`src/rtl/vc_input_buffer.sv`:
```
// Per-VC input FIFOs with downstream credit tracking and a packet-locking
// round-robin arbiter that forwards one flit per cycle.
module vc_input_buffer #(
  parameter int unsigned flit_size     = 30,
  parameter int unsigned num_of_vcs    = 2,
  parameter int unsigned vcs_size      = 2,
  parameter int unsigned buffer_addr_w = 2,
  parameter int unsigned down_credits  = 4
) (
  input  logic                  clk,
  input  logic                  rst,
  input  logic [flit_size-1:0]  in_port,
  input  logic                  write,
  output logic [num_of_vcs-1:0] out_credit,
  output logic [flit_size-1:0]  out_port,
  output logic                  out_write,
  input  logic [num_of_vcs-1:0] in_credit,
  output logic                  overflow
);

  localparam int unsigned DEPTH    = 1 << buffer_addr_w;
  localparam int unsigned CNT_W    = buffer_addr_w + 1;
  localparam int unsigned DC_W     = $clog2(down_credits + 1);
  localparam int unsigned CRED_W   = (DC_W > CNT_W) ? DC_W : CNT_W;
  localparam int unsigned VC_W     = (num_of_vcs > 1) ? $clog2(num_of_vcs) : 1;
  localparam int unsigned TAIL_BIT = 8;

  typedef enum logic {IDLE, LOCKED} state_t;

  state_t          state, state_nxt;
  logic [VC_W-1:0] lock_vc, lock_vc_nxt;
  logic [VC_W-1:0] rr_ptr;

  logic [flit_size-1:0]     mem    [num_of_vcs][DEPTH];
  logic [buffer_addr_w-1:0] rd_ptr [num_of_vcs];
  logic [buffer_addr_w-1:0] wr_ptr [num_of_vcs];
  logic [CNT_W-1:0]         count  [num_of_vcs];
  logic [CRED_W-1:0]        credit [num_of_vcs];

  logic [num_of_vcs-1:0] elig_c;
  logic [num_of_vcs-1:0] pop_c;
  logic [num_of_vcs-1:0] push_c;
  logic                  grant_c;
  logic [VC_W-1:0]       grant_vc_c;
  logic [flit_size-1:0]  head_flit_c;
  logic [vcs_size-1:0]   wr_vc_c;
  logic                  wr_in_range_c;
  logic                  wr_drop_c;

  // A VC can be served when it has a flit and the downstream has room for it
  always_comb begin
    elig_c = '0;
    for (int unsigned v = 0; v < num_of_vcs; v++)
      elig_c[v] = (count[v] != '0) && (credit[v] != '0);
  end

  // Arbiter state register
  always_ff @(posedge clk) begin
    if (rst) begin
      state   <= IDLE;
      lock_vc <= '0;
    end else begin
      state   <= state_nxt;
      lock_vc <= lock_vc_nxt;
    end
  end

  // Grant selection: locked VC only, else first eligible VC from rr_ptr
  always_comb begin
    grant_c     = 1'b0;
    grant_vc_c  = '0;
    pop_c       = '0;
    if (state == LOCKED) begin
      grant_c    = elig_c[lock_vc];
      grant_vc_c = lock_vc;
    end else begin
      for (int unsigned i = 0; i < num_of_vcs; i++) begin
        if (!grant_c && elig_c[VC_W'((32'(rr_ptr) + i) % num_of_vcs)]) begin
          grant_c    = 1'b1;
          grant_vc_c = VC_W'((32'(rr_ptr) + i) % num_of_vcs);
        end
      end
    end
    head_flit_c = mem[grant_vc_c][rd_ptr[grant_vc_c]];
    if (grant_c)
      pop_c[grant_vc_c] = 1'b1;
  end

  // A sent flit without tail keeps the link on that VC until the tail goes out
  always_comb begin
    state_nxt   = state;
    lock_vc_nxt = lock_vc;
    if (grant_c) begin
      lock_vc_nxt = grant_vc_c;
      state_nxt   = head_flit_c[TAIL_BIT] ? IDLE : LOCKED;
    end
  end

  // A write to a full FIFO is accepted if that FIFO pops in the same cycle
  always_comb begin
    wr_vc_c       = in_port[vcs_size-1:0];
    wr_in_range_c = 32'(wr_vc_c) < num_of_vcs;
    push_c        = '0;
    for (int unsigned v = 0; v < num_of_vcs; v++)
      push_c[v] = write && wr_in_range_c && (32'(wr_vc_c) == v) &&
                  ((count[v] != CNT_W'(DEPTH)) || pop_c[v]);
    wr_drop_c = write && (push_c == '0);
  end

  always_ff @(posedge clk) begin
    for (int unsigned v = 0; v < num_of_vcs; v++)
      if (!rst && push_c[v])
        mem[v][wr_ptr[v]] <= in_port;
  end

  // Pointers, occupancy, credits and registered outputs
  always_ff @(posedge clk) begin
    if (rst) begin
      rr_ptr     <= '0;
      out_port   <= '0;
      out_write  <= 1'b0;
      out_credit <= '0;
      overflow   <= 1'b0;
      for (int unsigned v = 0; v < num_of_vcs; v++) begin
        rd_ptr[v] <= '0;
        wr_ptr[v] <= '0;
        count[v]  <= '0;
        credit[v] <= CRED_W'(down_credits);
      end
    end else begin
      out_write  <= grant_c;
      out_credit <= pop_c;
      if (grant_c) begin
        out_port <= head_flit_c;
        rr_ptr   <= (grant_vc_c == VC_W'(num_of_vcs - 1)) ? '0 : grant_vc_c + VC_W'(1);
      end
      if (wr_drop_c)
        overflow <= 1'b1;
      for (int unsigned v = 0; v < num_of_vcs; v++) begin
        if (push_c[v])
          wr_ptr[v] <= wr_ptr[v] + buffer_addr_w'(1);
        if (pop_c[v])
          rd_ptr[v] <= rd_ptr[v] + buffer_addr_w'(1);
        count[v] <= count[v] + CNT_W'(push_c[v]) - CNT_W'(pop_c[v]);
        if (pop_c[v] && !in_credit[v])
          credit[v] <= credit[v] - CRED_W'(1);
        else if (in_credit[v] && !pop_c[v] && (credit[v] != CRED_W'(down_credits)))
          credit[v] <= credit[v] + CRED_W'(1);
      end
    end
  end

endmodule

```
`config.mk`:
```
export PLATFORM = ihp-sg13g2
export DESIGN_NAME = vc_input_buffer
export DESIGN_NICKNAME = d
export VERILOG_FILES = /design/src/rtl/vc_input_buffer.sv
export SDC_FILE = /design/constraint.sdc
export NUM_CORES = 1
export LEC_CHECK = 0
export ABC_AREA = 1
export BUFFER_PORTS_ARGS = -buffer_cell sg13g2_buf_2
export CORE_MARGIN = 35
export CORE_UTILIZATION = 42
export DETAILED_ROUTE_END_ITERATION = 8
export MAX_ROUTING_LAYER = Metal4
export PLACE_DENSITY = 0.59
export SYNTH_ARGS = -nofsm -noshare
export SYNTH_HDL_FRONTEND = slang
export SYNTH_SLANG_ARGS = --single-unit
```
`constraint.sdc`:
```
create_clock -name clk -period 3 [get_ports clk]
set_clock_uncertainty 0.15 [all_clocks]
set_input_delay 0.3 -clock clk [delete_from_list [all_inputs] [get_ports clk]]
set_output_delay 0.3 -clock clk [all_outputs]
set_load 0.03 [all_outputs]
```
==> flow_summary.json <==
{
  "drc_errors": 0,
  "die_y_microns": 317,
  "required_ns": 3.02,
  "grt_use_total_pct": 9.13,
  "syn_avg_cell_area_sq_um": 15.8,
  "place.gp.congestion": 0.600,
  "p_total_mw": 13.5,
  "yosys_warnings": 1,
  "cts_buffers": 47,
  "crit_chain": "inv_2 > nand2_1 > nand3_1 > nand2_2 > nand2_1 > nand2_1 > nand2_1 > inv_1 > buf_1 > buf_1 > nand2_1 > nand3_1 > nand2_1 > a21oi_1",
  "worstSetupEndpointType": "register",
  "postCtsHoldBufs": 1,
  "ys_ff_latch": 297,
  "grt_pass1_vias": 11800,
  "finalCritPeriodShare_pct": 79.7,
  "hpwlAfterDp_microns": 39700,
  "ys_seq_area_share_pct": 56.9,
  "finalWirelength_microns": 52000,
  "drv_slew": 0,
  "crit_type": "register to register",
  "synth_area_sq_um": 25600,
  "critPathMaxStageDelay_ns": 0.31,
  "grt_pass1_wl_microns": 80200,
  "cts_tree": "done",
  "path_max_fanout": 8,
  "dr_total_vias": 11500,
  "start_util_pct": 42.9,
  "worstMarginPinSlew_ns": 0.385,
  "root_buffer": "buf_8",
  "drive_above_1_share_pct": 7.16,
  "rows": 64,
  "die_w_microns": 317,
  "drt_iter0_drc": 443,
  "clkTransAtPathRegs_ns": 0.03,
  "drtPass1Iterations": 4,
  "cts_setup_buffers": 0,
  "clock_latency_ns": 0.31,
  "setup_violations": 0,
  "ir_worst_vdd_mv": 8.99,
  "cts_sinks": 297,
  "rsz0062_at_grt": "false",
  "p_leak_nw": 1960,
  "ctsResizeCount": 0,
  "drv_fanout": 0,
  "postRouteAntennaNets": 0,
  "synth_cells": 1624,
  "p_per_area_nw_per_um2": 446,
  "clockBufferDepth": 3,
  "cap_violations": 0,
  "cp_slowest_cell": "nand2_1",
  "hold_path.class": "input pin to register",
  "critPathArrivalTime_ns": 2.41,
  "wire_per_inst_microns": 25.0,
  "register_area_sq_um": 14500,
  "core-area_sq_um": 59700,
  "yosysTopAreaCell": "dfrbpq_1",
  "finalCriticalPeriod_ns": 2.39,
  "ios": 69,
  "syn2layout_area_growth_pct": 18.6,
  "status": "complete, no violations",
  "final.fill_count": 3542,
  "antenna_cells": 0,
  "antenna_found_initial": 0,
  "maxSlewHeadroom_pct": 84.7,
  "routed_via_density": 5.51,
  "critical_path.most_common_cell": "nand2_1",
  "finalHoldViolCount": 0,
  "multiInputGateArea_sq_um": 8910,
  "yosysTopAreaCellShare_pct": 56.9,
  "taps": 0,
  "fin_setup_tns_ns": 0,
  "grt_overflow_total": 0,
  "grt_max_degree": 9,
  "max_freq_ghz": 0.418,
  "synth_area_leaders": "dfrbpq_1, o21ai_1, nand2_1",
  "synthDistinctLibCells": 25,
  "nets": 2115,
  "cts_htree_levels": 3,
  "io_buffers": 68,
  "start_kind": "register",
  "dieArea_sq_um": 100000
}
## layout make-up
cell class / count / share of cell area (%)
clock buffers: 50 / 6.83
clock inverters: 1 / 0.0179
inverters: 153 / 2.78
multi-input cells: 1059 / 29.4
flip-flops and latches: 297 / 47.9
tie cells: 297 / 7.10
repair buffers: 225 / 5.97
## routing by layer
layer	vias up	wire length (microns)	global-route usage, %
Metal3	171	23100	10.8
Metal2	5141	27700	16.0
Metal4	0	1260	0.124
Metal1	6154	-	-
Metal5	-	0	-
## layout by cell type, fill, tap and decap left out, drive strengths merged
| cell type | synthesis | routed |
|---|---|---|
| nand2 | 420 | 420 |
| o21ai | 353 | 353 |
| dfrbpq | 297 | 297 |
| tiehi | 1 | 297 |
| buf | 114 | 274 |
| inv | 153 | 154 |
| a21oi | 139 | 139 |
| nand3 | 78 | 78 |
| nor2 | 26 | 26 |
| nand2b | 12 | 12 |
| nor2b | 9 | 9 |
| xnor2 | 8 | 8 |
| nor3 | 5 | 5 |
| and2 | 4 | 4 |
| nand4 | 3 | 3 |
| and3 | 2 | 2 |
| dlygate4sd3 | 0 | 1 |
## sequential cells by signal, summed over array words and instances, names as in the netlist
signal,flops
mem,240
out_port,30
count,6
credit,6
rd_ptr,4
wr_ptr,4
out_credit,2
lock_vc,1
out_write,1
overflow,1
rr_ptr,1
state,1
## cell usage after synthesis
cell type    n
nor2_2       5
inv_2        3
nor3_1       5
a21oi_2      1
inv_1      149
buf_4       13
nor2_1      21
nand2b_1    11
buf_8       19
buf_1       60
and3_1       2
nand3_1     78
nand2_1    412
a21oi_1    138
nand2b_2     1
inv_4        1
tiehi        1
and2_1       4
nand2_2      8
buf_2       22
xnor2_1      8
nand4_1      3
nor2b_1      9
o21ai_1    353
dfrbpq_1   297
## final timing paths
kind	startpoint	to	cells past startpoint	slack, ns
setup / recovery	count[0][4]$_SDFF_PP0_	out_port[24]$_SDFFE_PP0P_	14	0.61
hold / removal	write	overflow$_SDFFE_PP0P_	3	0.08
setup reg to reg	count[0][4]$_SDFF_PP0_	out_port[24]$_SDFFE_PP0P_	14	0.61
hold reg to reg	mem[0][60]$_DFFE_PP_	mem[0][60]$_DFFE_PP_	1	0.13
## cells by family (layout without fill, tap and decap cells)
logic type	count (synthesis)	count (layout)	share of synthesized area (%)
AO/OA/AOI/OAI	492	492	17.5
XOR/XNOR	8	8	0.454
buffers and inverters	267	429	8.27
flip-flops	297	297	56.9
other	1	297	0.0284
AND/OR/NAND/NOR	559	559	16.9
## worst max-delay path, delay by kind of cell (launching register included)
family          cells  cell delay (ns)
flops               1             0.22
buf+inv             4             0.79
compound gates      1             0.09
simple gates        9             1.01
## power breakdown
part	switching, mW	internal (mW)
clock network	1.18	2.20
logic	2.47	1.09
registers	0.255	6.35
## through the flow
stage	std cells	area [sq um]	util, %	hold WS (ns)	worst slack (ns)
6_report	2082	30400	50.9	0.0837	0.610
5_1_grt	2082	30400	50.9	0.0626	0.356
4_1_cts	2082	30400	50.9	0.0657	0.575
3_5_place_dp	2030	28300	47.3	0.118	0.583
3_3_place_gp	2030	28300	47.3	0.116	0.618
2_1_floorplan	1920	27700	-	0.101	1.36
Note: power is estimated with default switching activity, not from simulation.
